--- src/rtl/riscv_idex_stage.sv ---
// ID/EX pipeline register: holds one decoded instruction, forwards EX/MEM and MEM/WB
// results into the ALU operands, and stalls on load-use hazards.
module riscv_idex_stage #(
  parameter int XLEN = 32,
  parameter int REGW = 5
) (
  input  logic            clk,
  input  logic            rst,
  input  logic            in_valid,
  output logic            in_ready,
  input  logic [XLEN-1:0] in_pc,
  input  logic [XLEN-1:0] in_rs1_data,
  input  logic [XLEN-1:0] in_rs2_data,
  input  logic [XLEN-1:0] in_imm,
  input  logic [REGW-1:0] in_rs1,
  input  logic [REGW-1:0] in_rs2,
  input  logic [REGW-1:0] in_rd,
  input  logic            in_uses_rs1,
  input  logic            in_uses_rs2,
  input  logic            in_alu_src_imm,
  input  logic [3:0]      in_alu_ctrl,
  input  logic            in_reg_write,
  input  logic            flush,
  input  logic            exmem_wen,
  input  logic [REGW-1:0] exmem_rd,
  input  logic [XLEN-1:0] exmem_data,
  input  logic            exmem_is_load,
  input  logic            memwb_wen,
  input  logic [REGW-1:0] memwb_rd,
  input  logic [XLEN-1:0] memwb_data,
  output logic            out_valid,
  input  logic            out_ready,
  output logic [XLEN-1:0] alu_a,
  output logic [XLEN-1:0] alu_b,
  output logic [3:0]      alu_ctrl,
  output logic [XLEN-1:0] out_rs2_data,
  output logic [XLEN-1:0] out_pc,
  output logic [REGW-1:0] out_rd,
  output logic            out_reg_write
);

  // Handshake: a transfer happens on a side when its valid and ready are both high
  // at the clock edge; valid never depends on ready of the same side.
  logic            valid;
  logic [XLEN-1:0] pc_q, rs1_data_q, rs2_data_q, imm_q;
  logic [REGW-1:0] rs1_q, rs2_q, rd_q;
  logic            uses_rs1_q, uses_rs2_q, alu_src_imm_q, reg_write_q;
  logic [3:0]      alu_ctrl_q;

  logic ex_m1, ex_m2, wb_m1, wb_m2, hz, fire_out, fire_in;
  logic [XLEN-1:0] fwd_rs1, fwd_rs2;

  // x0 is hardwired zero, so a write to it must never be forwarded.
  assign ex_m1 = exmem_wen && (exmem_rd == rs1_q) && (rs1_q != '0);
  assign ex_m2 = exmem_wen && (exmem_rd == rs2_q) && (rs2_q != '0);
  assign wb_m1 = memwb_wen && (memwb_rd == rs1_q) && (rs1_q != '0);
  assign wb_m2 = memwb_wen && (memwb_rd == rs2_q) && (rs2_q != '0);

  always_comb begin
    fwd_rs1 = rs1_data_q;
    if (ex_m1)      fwd_rs1 = exmem_data;
    else if (wb_m1) fwd_rs1 = memwb_data;
    fwd_rs2 = rs2_data_q;
    if (ex_m2)      fwd_rs2 = exmem_data;
    else if (wb_m2) fwd_rs2 = memwb_data;
  end

  assign hz = valid && exmem_is_load &&
              ((uses_rs1_q && ex_m1) || (uses_rs2_q && ex_m2));

  assign out_valid     = valid && !hz;
  assign fire_out      = out_valid && out_ready;
  assign in_ready      = !valid || fire_out;
  assign fire_in       = in_valid && in_ready;

  assign alu_a         = fwd_rs1;
  assign alu_b         = alu_src_imm_q ? imm_q : fwd_rs2;
  assign out_rs2_data  = fwd_rs2;
  assign alu_ctrl      = alu_ctrl_q;
  assign out_pc        = pc_q;
  assign out_rd        = rd_q;
  assign out_reg_write = reg_write_q;

  always_ff @(posedge clk or posedge rst) begin
    if (rst) begin
      valid         <= 1'b0;
      pc_q          <= '0;
      rs1_data_q    <= '0;
      rs2_data_q    <= '0;
      imm_q         <= '0;
      rs1_q         <= '0;
      rs2_q         <= '0;
      rd_q          <= '0;
      uses_rs1_q    <= 1'b0;
      uses_rs2_q    <= 1'b0;
      alu_src_imm_q <= 1'b0;
      alu_ctrl_q    <= '0;
      reg_write_q   <= 1'b0;
    end else if (flush) begin
      valid       <= 1'b0;
      reg_write_q <= 1'b0;
    end else if (fire_in) begin
      valid         <= 1'b1;
      pc_q          <= in_pc;
      rs1_data_q    <= in_rs1_data;
      rs2_data_q    <= in_rs2_data;
      imm_q         <= in_imm;
      rs1_q         <= in_rs1;
      rs2_q         <= in_rs2;
      rd_q          <= in_rd;
      uses_rs1_q    <= in_uses_rs1;
      uses_rs2_q    <= in_uses_rs2;
      alu_src_imm_q <= in_alu_src_imm;
      alu_ctrl_q    <= in_alu_ctrl;
      reg_write_q   <= in_reg_write;
    end else if (fire_out) begin
      valid <= 1'b0;
    end else if (valid) begin
      // A result retiring from MEM/WB during a stall would otherwise be lost.
      if (wb_m1) rs1_data_q <= memwb_data;
      if (wb_m2) rs2_data_q <= memwb_data;
    end
  end

endmodule

--- config.mk ---
export PLATFORM = ihp-sg13g2
export DESIGN_NAME = riscv_idex_stage
export DESIGN_NICKNAME = d
export VERILOG_FILES = /design/src/rtl/riscv_idex_stage.sv
export SDC_FILE = /design/constraint.sdc
export NUM_CORES = 1
export LEC_CHECK = 0
export ABC_AREA = 1
export BUFFER_PORTS_ARGS = -buffer_cell sg13g2_buf_2
export CAP_MARGIN = 20
export CORE_MARGIN = 20
export CORE_UTILIZATION = 38
export DETAILED_ROUTE_END_ITERATION = 8
export PLACE_DENSITY_LB_ADDON = 0.25
export SLEW_MARGIN = 0
export SYNTH_ARGS = -nofsm -noshare
export SYNTH_HDL_FRONTEND = slang
export SYNTH_SLANG_ARGS = --single-unit
export TNS_END_PERCENT = 100
--- constraint.sdc ---
create_clock -name clk -period 4.4 [get_ports clk]
set_clock_uncertainty 0.1 [all_clocks]
set_input_delay 0.22 -clock clk [delete_from_list [all_inputs] [get_ports clk]]
set_output_delay 0.22 -clock clk [all_outputs]
set_load 0.05 [all_outputs]
==> impl_metrics.tcl, run 1 <==
set metrics [dict create \
    syn-instance-count 1377 \
    fin_setup_tns_ns 0 \
    ant_nets 0 \
    pre_cts_ws_ns 1.97 \
    cts.sinks 152 \
    critical_path.max_stage_delay_ns 0.47 \
    p_leak_nw 1420 \
    setup_viol 0 \
    dr.pass1.iters 4 \
    die_h_um 253 \
    p_per_area_nw_per_um2 218 \
    placementRows 55 \
    setup_slack_ns 1.65 \
    routedWlPerCell_um 28.1 \
    cp_max_fo 8 \
    drt_iter0_markers 486 \
    synth_fp_nets 1610 \
    status "finished with violations" \
    grt_pass1_wl_mm 80.8 \
    grt_antenna_before_repair 0 \
    hold_class "primary input to flop" \
    root_buffer "buf_8" \
    die_area_um2 63900 \
    globalplace.congestion 0.644 \
    grt_max_degree 17 \
    crit_family "simple AND/OR/NAND/NOR gates" \
    diodes 0 \
    avgSynthCellArea_um2 12.5 \
    violations "max-fanout violations" \
    h-tree-depth 5 \
    yosys-top-cells-area "dfrbpq_1, nand2_1, o21ai_1" \
    arrival_ns 2.43 \
    num_io_pins 373 \
    grt_pass1_vias 11000 \
    area_growth_pct 39.4 \
    final_cells 1978 \
    taps 0 \
    tightest_slew_ns 0.535 \
    cts_made_buffers 49 \
    hold_viol 0 \
    cts.path.max_buffers 3 \
    io_buffer_count 372 \
    synth_top_area_cell "dfrbpq_1" \
    ctsResizeCount 0 \
    synth_top_area_share_pct 43.3 \
    post_synth_num_cell_types 23 \
    fin_area_um2 24000 \
    path_buf_inv 3 \
    drv_fanout 1 \
    place_area_um2 20600 \
    period_needed_ns 2.75 \
    path_class "flop to output pin" \
    seq_area_frac_synth_pct 43.3 \
    wirelength_mm 55.6 \
    fmax_mhz 363 \
    power.total_mw 5.23 \
    critPathLaunchType "flop" \
    fin_nets 2205 \
    relSlewSlack_pct 78.7 \
    cpMaxStageDelayCell "nand4_1" \
    drv_slew 0 \
    initial_utilization_pct 38.9 \
    drc 0 \
    dp_hpwl_mm 44.7 \
    ys_ff_latch 152 \
    drive_gt1_share_pct 23.2 \
    crit_path_cell_trace "xor2_1 > nor3_1 > nand4_1 > buf_1 > buf_1 > nand2_1 > o21ai_1 > o21ai_1 > a21oi_1 > buf_2" \
    peakVddDrop_v 0.00412 \
    ys_warn_count 1 \
    max_cap_violations 0 \
    clk_latency_ns 0.37 \
    rsz0062_at_grt "no" \
    cts_tree "built" \
    crit_required_ns 4.08 \
    vias_per_cell 5.45 \
    syn-cell-area_um2 17200 \
    core_um2 44200 \
    dieWidth_um 253 \
    period_share_pct 62.6 \
    grt_usage_pct 11.2 \
    dp.cells 1808 \
    vias 10800 \
    grt_overflow 0 \
    end_kind "output pin" \
    clkTransAtPathRegs_ns 0.03 \
]
path summary, 6_finish.rpt:
kind | from | to | slack, ns | cells after the start
worst max register to register | rs1_q[4]$_DFFE_PP0P_ | out_pc[8]$_DFFE_PP0P_ | 2.00 | 18
min in group asynchronous | rst | imm_q[12]$_DFFE_PP0P_ | 0.03 | 2
max in group asynchronous | rst | rs1_data_q[5]$_DFFE_PP0P_ | 2.97 | 7
worst min register to register | rs2_data_q[7]$_DFFE_PP0P_ | rs2_data_q[7]$_DFFE_PP0P_ | 0.19 | 2
worst max-delay path | rs2_q[2]$_DFFE_PP0P_ | alu_b[20] | 1.65 | 10
worst min-delay path | in_rs2_data[12] | rs2_data_q[12]$_DFFE_PP0P_ | 0.02 | 5
synth_stat cells:
| master | number |
|---|---|
| o21ai_1 | 216 |
| nand4_1 | 2 |
| inv_4 | 4 |
| nand2b_1 | 2 |
| nand2_1 | 534 |
| dfrbpq_1 | 152 |
| a21oi_2 | 1 |
| nor2_1 | 43 |
| a22oi_1 | 1 |
| buf_4 | 11 |
| nor3_1 | 2 |
| buf_2 | 18 |
| and2_1 | 1 |
| xnor2_1 | 6 |
| nand3_1 | 69 |
| buf_8 | 18 |
| xor2_1 | 4 |
| nor2_2 | 5 |
| buf_1 | 42 |
| inv_1 | 183 |
| nand2_2 | 24 |
| a21oi_1 | 36 |
| inv_2 | 3 |
layout make-up:
type,count,area [µm²]
timing repair buffer,633,6290
multi-input combinational,946,7650
clock inverter,8,43.5
sequential,152,7450
clock buffer,49,1500
fill,2616,20200
inverter,190,1060
state kept, by name (all words and copies together) (netlist names):
name and cells:
out_rd 5, rs2_q 5, out_pc 32, imm_q 32, uses_rs1_q 1, alu_ctrl 4
rs1_data_q 32, rs2_data_q 32, rs1_q 5, alu_src_imm_q 1, out_reg_write 1, valid 1
uses_rs2_q 1
where the power goes:
part | internal, mW | switching [mW]
logic | 0.451 | 0.963
clock network | 1.08 | 0.503
registers | 2.15 | 0.0823
cell usage in the layout (no fill, tap or decap):
cell           count
inv_1            191
buf_16            16
nand2b_1           2
o21ai_1          216
buf_2            372
a21oi_1           36
and2_1             1
a22oi_1            1
nand2_1          534
nand3_1           69
buf_1            148
inv_2              3
nand4_1            2
xnor2_1            6
xor2_1             4
dfrbpq_1         152
nor3_1             2
nor2_1            43
buf_8             33
inv_4              4
nor2_2             5
nand2_2           24
dlygate4sd3_1    113
a21oi_2            1
what timing repair did:
item,in CTS,in global routing
setup buffers,0,0
endpoints found under the hold margin,111,1
hold buffers,112,1
routing by layer:
layer | track usage (%) | routed length (µm) | part of all wire, % | up-vias
Metal1 | - | - | - | 5559
Metal2 | 25.8 | 26700 | 48 | 4935
Metal3 | 19.3 | 27000 | 49 | 287
Metal4 | 0.128 | 1900 | 3.4 | 0
Metal5 | 0 | 0 | 0 | -
metrics by stage:
step	hold slack, ns	utilization (%)
6_report	0.0166	54.3
5_1_grt	0.00471	54.3
4_1_cts	0.000749	54.3
3_5_place_dp	0.184	46.6
3_3_place_gp	0.182	46.6
2_1_floorplan	0.171	-
worst register-to-register path, stage by stage, from the launching register on:
cell	delay (ns)
dfrbpq_1	0.21
nor2_1	0.07
nand2_1	0.07
nor2_2	0.08
nor2_1	0.06
nand3_1	0.05
nand2_1	0.06
nand2_2	0.05
nand2_2	0.05
nand2_2	0.08
nand2_2	0.14
nor2_2	0.15
buf_1	0.17
buf_1	0.17
buf_1	0.18
buf_1	0.19
buf_1	0.19
nand2_1	0.11
o21ai_1	0.07
cell families (layout without fill, tap and decap cells):
family	after synthesis	after routing	share of synthesized area (%)
xor gates and xnor gates	10	10	0.843
buffers and inverters	279	880	12.3
DFF	152	152	43.3
AOI/OAI and AO/OA	254	254	13.4
and+or+nand+nor	682	682	30.2
Power figures use the tool's default switching activity.
==> run 2, diff against run 1 <==
clock period = 2.5 ns   (was 4.4 ns; I/O delays follow)
==> run 2 against run 1 <==
  * The run still ends with max-fanout violations unresolved
  * Total power is 78% higher
  * Sequential share of layout area is 1.1 points lower
  * Routed wire length is 0.99% higher
  * Clock-buffer cell count stayed put
  * Sequential power is 76% higher
  * Flip-flop and latch count stayed put
  * Combinational power is 82% higher
  * Non-clock buffer count is 65 higher
  * Cell area is 3.7% higher
  * First-iteration DRC count is 37% higher
  * Critical path type unchanged
  * Largest cell class unchanged
  * Largest power group unchanged
==> impl_metrics.tcl, run 2 (same netlist as run 1, synthesis figures left out) <==
set metrics [dict create \
    relSlewSlack_pct 83.3 \
    drv_slew 0 \
    grt_pass1_vias 11200 \
    ant_nets 0 \
    postLayoutCoreUtil_pct 56.3 \
    die_area_um2 63900 \
    final_cells 2043 \
    drt_iter0_markers 666 \
    cpMaxStageDelayCell "dfrbpq_1" \
    critPathLaunchType "flop" \
    period_share_pct 92.5 \
    power.total_mw 9.29 \
    cts_tree "built" \
    vias 11200 \
    grt_antenna_before_repair 0 \
    wirelength_mm 56.2 \
    globalplace.congestion 0.641 \
    routedWlPerCell_um 27.5 \
    crit_family "buffers and inverters" \
    wl_metal4_mm 1.99 \
    placementRows 55 \
    drv_fanout 1 \
    fin_nets 2270 \
    dieWidth_um 253 \
    root_buffer "buf_8" \
    area_growth_pct 44.7 \
    grt_overflow 0 \
    p_per_area_nw_per_um2 373 \
    p_leak_nw 1390 \
    drc 0 \
    hold_class "primary input to flop" \
    core_um2 44200 \
    cts.sinks 152 \
    dp.cells 1825 \
    crit_required_ns 2.28 \
    fillers 2520 \
    path_class "flop to output pin" \
    hold_viol 0 \
    seq_area_um2 7450 \
    max_cap_violations 0 \
    grt_usage_pct 11.3 \
    initial_utilization_pct 38.9 \
    wl_metal2_mm 27.6 \
    rsz0062_at_grt "no" \
    diodes 0 \
    taps 0 \
    layout_common_cells "nand2_1, buf_2, o21ai_1" \
    period_needed_ns 2.31 \
    r2r_slack_ns 0.45 \
    status "finished with violations" \
    dr.pass1.iters 4 \
    num_io_pins 373 \
    cts.path.max_buffers 3 \
    vias_per_cell 5.48 \
    arrival_ns 2.09 \
    path_buf_inv 5 \
    fmax_mhz 433 \
    grt_max_degree 17 \
    drive_gt1_share_pct 23.5 \
    crit_path_cell_trace "xor2_1 > nor3_1 > nand4_1 > buf_4 > buf_1 > buf_2 > buf_1 > nand2_1 > o21ai_1 > o21ai_1 > a21oi_1 > buf_2" \
    clk_latency_ns 0.38 \
    fin_setup_tns_ns 0 \
    violations "max-fanout violations" \
    end_kind "output pin" \
    setup_viol 0 \
    critical_path.max_stage_delay_ns 0.19 \
    h-tree-depth 5 \
    grt_pass1_wl_mm 81.9 \
    peakVddDrop_v 0.00891 \
    multi_input_area_um2 7660 \
    clkTransAtPathRegs_ns 0.03 \
    die_h_um 253 \
    cp_max_fo 8 \
    wl_metal3_mm 26.5 \
    io_buffer_count 372 \
    layout_commonest_cell "nand2_1" \
    cts_made_buffers 49 \
    tightest_slew_ns 0.418 \
    dp_hpwl_mm 43.4 \
]
## run 2: cell types whose count changed in the layout (fill, tap and decap cells not counted), sizes merged
| cell | before | now |
|---|---|---|
| dlygate4sd3 | 113 | 153 |
| buf | 569 | 594 |
## run 2: layout make-up
| cell class | instances | area share (%) |
|---|---|---|
| clock inverter | 8 | 0.175 |
| multi-input combinational | 946 | 30.8 |
| inverter | 190 | 4.28 |
| timing repair buffer | 698 | 28.8 |
| sequential | 152 | 29.9 |
| clock buffer | 49 | 6.04 |
## run 2: per-layer routing
| metal | global-route usage [%] | vias up | share of wire (%) |
|---|---|---|---|
| Metal1 | - | 5688 | - |
| Metal2 | 26.9 | 5158 | 49 |
| Metal3 | 18.9 | 352 | 47 |
| Metal4 | 0.0811 | 2 | 3.5 |
| Metal5 | 0 | - | 0.0053 |
## run 2: tightest hold or removal path, stage by stage
cell,delay (ns)
buf_2,0.06
inv_1,0.05
o21ai_1,0.09
nand2_1,0.05
nand2_1,0.04
nand2_1,0.03
nand2_1,0.04
## run 2: final timing paths
kind / startpoint / to / depth (start not counted)
worst max-delay path: rs2_q[2]$_DFFE_PP0P_ / alu_b[2] / 12
worst min-delay path: memwb_data[22] / rs1_data_q[22]$_DFFE_PP0P_ / 7
worst max register to register: rs1_q[4]$_DFFE_PP0P_ / out_pc[15]$_DFFE_PP0P_ / 16
worst min register to register: rs2_data_q[9]$_DFFE_PP0P_ / rs2_data_q[9]$_DFFE_PP0P_ / 2
max in group asynchronous: rst / rs2_q[1]$_DFFE_PP0P_ / 5
min in group asynchronous: rst / imm_q[28]$_DFFE_PP0P_ / 3
## run 2: per-stage QoR
stage	area, µm²	setup slack [ns]	hold slack [ns]
floorplan	17200	0.746	0.0777
global placement	20800	0.525	0.178
CTS	24800	0.0790	0.0309
detailed placement	20800	0.506	0.185
global route	24900	0.00724	0.0423
finish	24900	0.188	0.0551
## run 2: power by group
part / switching [mW] / internal, mW
Sequential: 0.146 / 3.78
Combinational: 1.71 / 0.848
Clock: 0.896 / 1.91
Total: 2.75 / 6.54
## run 2: timing repair
action | in CTS | in global routing
endpoints found under the setup margin | 0 | 20
hold endpoints to repair | 151 | 0
hold buffers | 153 | 0
resized for setup | 0 | 4
setup buffers | 0 | 8
==> run 3, diff against run 2 <==
CORE_UTILIZATION = 30   (was 38)
HOLD_SLACK_MARGIN = 0.08   (was not set)
==> run 3 against run 2 <==
  * The flow still finishes with violations (max-fanout violations)
  * Routed wire length rose by 5.0%
  * Global-route usage fell by 1.7 points
  * Cell area rose by 5.2%
==> impl_metrics.tcl, run 3 (same netlist as run 1, synthesis figures left out) <==
set metrics [dict create \
    holdWs_ns 0.114 \
    peakVddDrop_v 0.0105 \
    max_cap_violations 0 \
    grt_use_metal2_pct 21.9 \
    grtUsagemetal4_pct 0.215 \
    routedWlPerCell_um 27.8 \
    taps 0 \
    setup_slack_ns 0.173 \
    drt_iter0_markers 551 \
    area_growth_pct 52.2 \
    hold_viol 0 \
    hold_class "primary input to flop" \
    drv_fanout 1 \
    grt-busiest-layer "Metal2" \
    rr_endpoint "rs2_data_q[8]$_DFFE_PP0P_" \
    h-tree-depth 5 \
    setup_viol 0 \
    arrival_ns 2.48 \
    period_share_pct 93.1 \
    vias_per_cell 5.32 \
    p_per_area_nw_per_um2 363 \
    p_leak_nw 2050 \
    clk_latency_ns 0.38 \
    root_buffer "buf_8" \
    grt_usage_pct 9.61 \
    placementRows 62 \
    fillers 3440 \
    diodes 0 \
    fin_area_um2 26200 \
    wirelength_mm 59.0 \
    place_area_um2 20800 \
    final_cells 2122 \
    core_um2 56000 \
    io_buffer_count 372 \
    initial_utilization_pct 30.7 \
    reg2reg_depth 13 \
    holdPathStages 7 \
    layout_commonest_cell "nand2_1" \
    dp.cells 1826 \
    drc 0 \
    violations "max-fanout violations" \
    multi_input_area_um2 7660 \
    grt_max_degree 17 \
    pre_cts_ws_ns 0.353 \
    wl_metal2_mm 28.8 \
    layout_common_cells "nand2_1, buf_2, dlygate4sd3_1" \
    cp_max_fo 7 \
    hold-path-endpoint "rs1_data_q[17]$_DFFE_PP0P_" \
    path_class "flop to flop" \
    grt_overflow 0 \
    use_metal3_pct 16.8 \
    hp-start "memwb_data[17]" \
    num_io_pins 373 \
    dieWidth_um 280 \
    period_needed_ns 2.33 \
    die_area_um2 78100 \
    grt_antenna_before_repair 0 \
    seq_area_um2 7450 \
    globalplace.congestion 0.608 \
    grt_pass1_vias 11700 \
    wl_metal4_mm 1.58 \
    cts.path.max_buffers 3 \
    grt_pass1_wl_mm 84.9 \
    wl_metal3_mm 28.6 \
    cts_made_buffers 49 \
    tightest_slew_ns 0.377 \
    end_kind "flop" \
    r2r_slack_ns 0.17 \
    crit_required_ns 2.66 \
    relSlewSlack_pct 85.0 \
    drv_slew 0 \
    dr.pass1.iters 4 \
    clkTransAtPathRegs_ns 0.03 \
    dp_hpwl_mm 46.1 \
    vias 11300 \
    ant_nets 0 \
    cts.sinks 152 \
    drive_gt1_share_pct 23.7 \
    critPathLaunchType "flop" \
    r2r-start "rs2_q[2]$_DFFE_PP0P_" \
    fmax_mhz 430 \
    status "finished with violations" \
    cts_tree "built" \
    fin_nets 2349 \
    postLayoutCoreUtil_pct 46.8 \
    die_h_um 280 \
]
[run 3: cell count changes in the layout (fill, tap and decap cells not counted), sizes merged]
cell	delta
buf	+14
dlygate4sd3	+65
[run 3: timing repair]
action	CTS	global route
hold endpoints to repair	152	0
hold buffers	218	0
setup endpoints to repair	0	61
setup buffers	0	21
resized for setup	0	28
[run 3: layer usage]
metal | vias up | part of all wire [%]
Metal5 | - | 0.017
Metal4 | 3 | 2.7
Metal3 | 245 | 48
Metal2 | 5168 | 49
Metal1 | 5866 | -
[run 3: worst max-delay path by stage]
stage | from | endpoint | slack [ns] | cells after the start
CTS | rs2_q[3]$_DFFE_PP0P_ | alu_b[18] | 0.009 | 12
global placement | rs2_q[3]$_DFFE_PP0P_ | alu_b[18] | 0.44 | 12
floorplan | rst | alu_ctrl[0]$_DFFE_PP0P_ | 0.75 | 1
finish | rs2_q[2]$_DFFE_PP0P_ | rs2_data_q[8]$_DFFE_PP0P_ | 0.17 | 13
global route | rs2_q[2]$_DFFE_PP0P_ | alu_b[17] | -0.02 | 14
detailed placement | rs2_q[3]$_DFFE_PP0P_ | out_pc[23]$_DFFE_PP0P_ | 0.35 | 16
[run 3: where the power goes]
| part | switching [mW] | internal (mW) |
|---|---|---|
| Sequential | 0.145 | 3.78 |
| Clock | 0.905 | 1.91 |
| Combinational | 1.75 | 1.03 |
[run 3: area by class of cell]
class | instances | share of cell area, %
Clock inverter | 8 | 0.166
Inverter | 190 | 4.07
Multi-Input combinational cell | 946 | 29.3
Sequential cell | 152 | 28.4
Timing Repair Buffer | 777 | 32.3
Clock buffer | 49 | 5.74
[run 3: through the flow]
stage | power (mW) | TNS [ns]
floorplan | 5.51 | 0
global placement | 6.33 | 0
detailed placement | 6.33 | 0
CTS | 9.47 | 0
global route | 9.89 | -0.0449
finish | 9.51 | 0
[run 3: critical path, cell delays in order, from the launching register on]
cell and delay [ns]:
dfrbpq_1 0.20, xor2_1 0.11, nor3_1 0.13, nand4_1 0.14, buf_4 0.14, buf_2 0.11, buf_1 0.12, o21ai_1 0.14
nand2_1 0.08, nand2_1 0.04, dlygate4sd3_1 0.38, nand2_1 0.07, dlygate4sd3_1 0.41, nand2_1 0.04
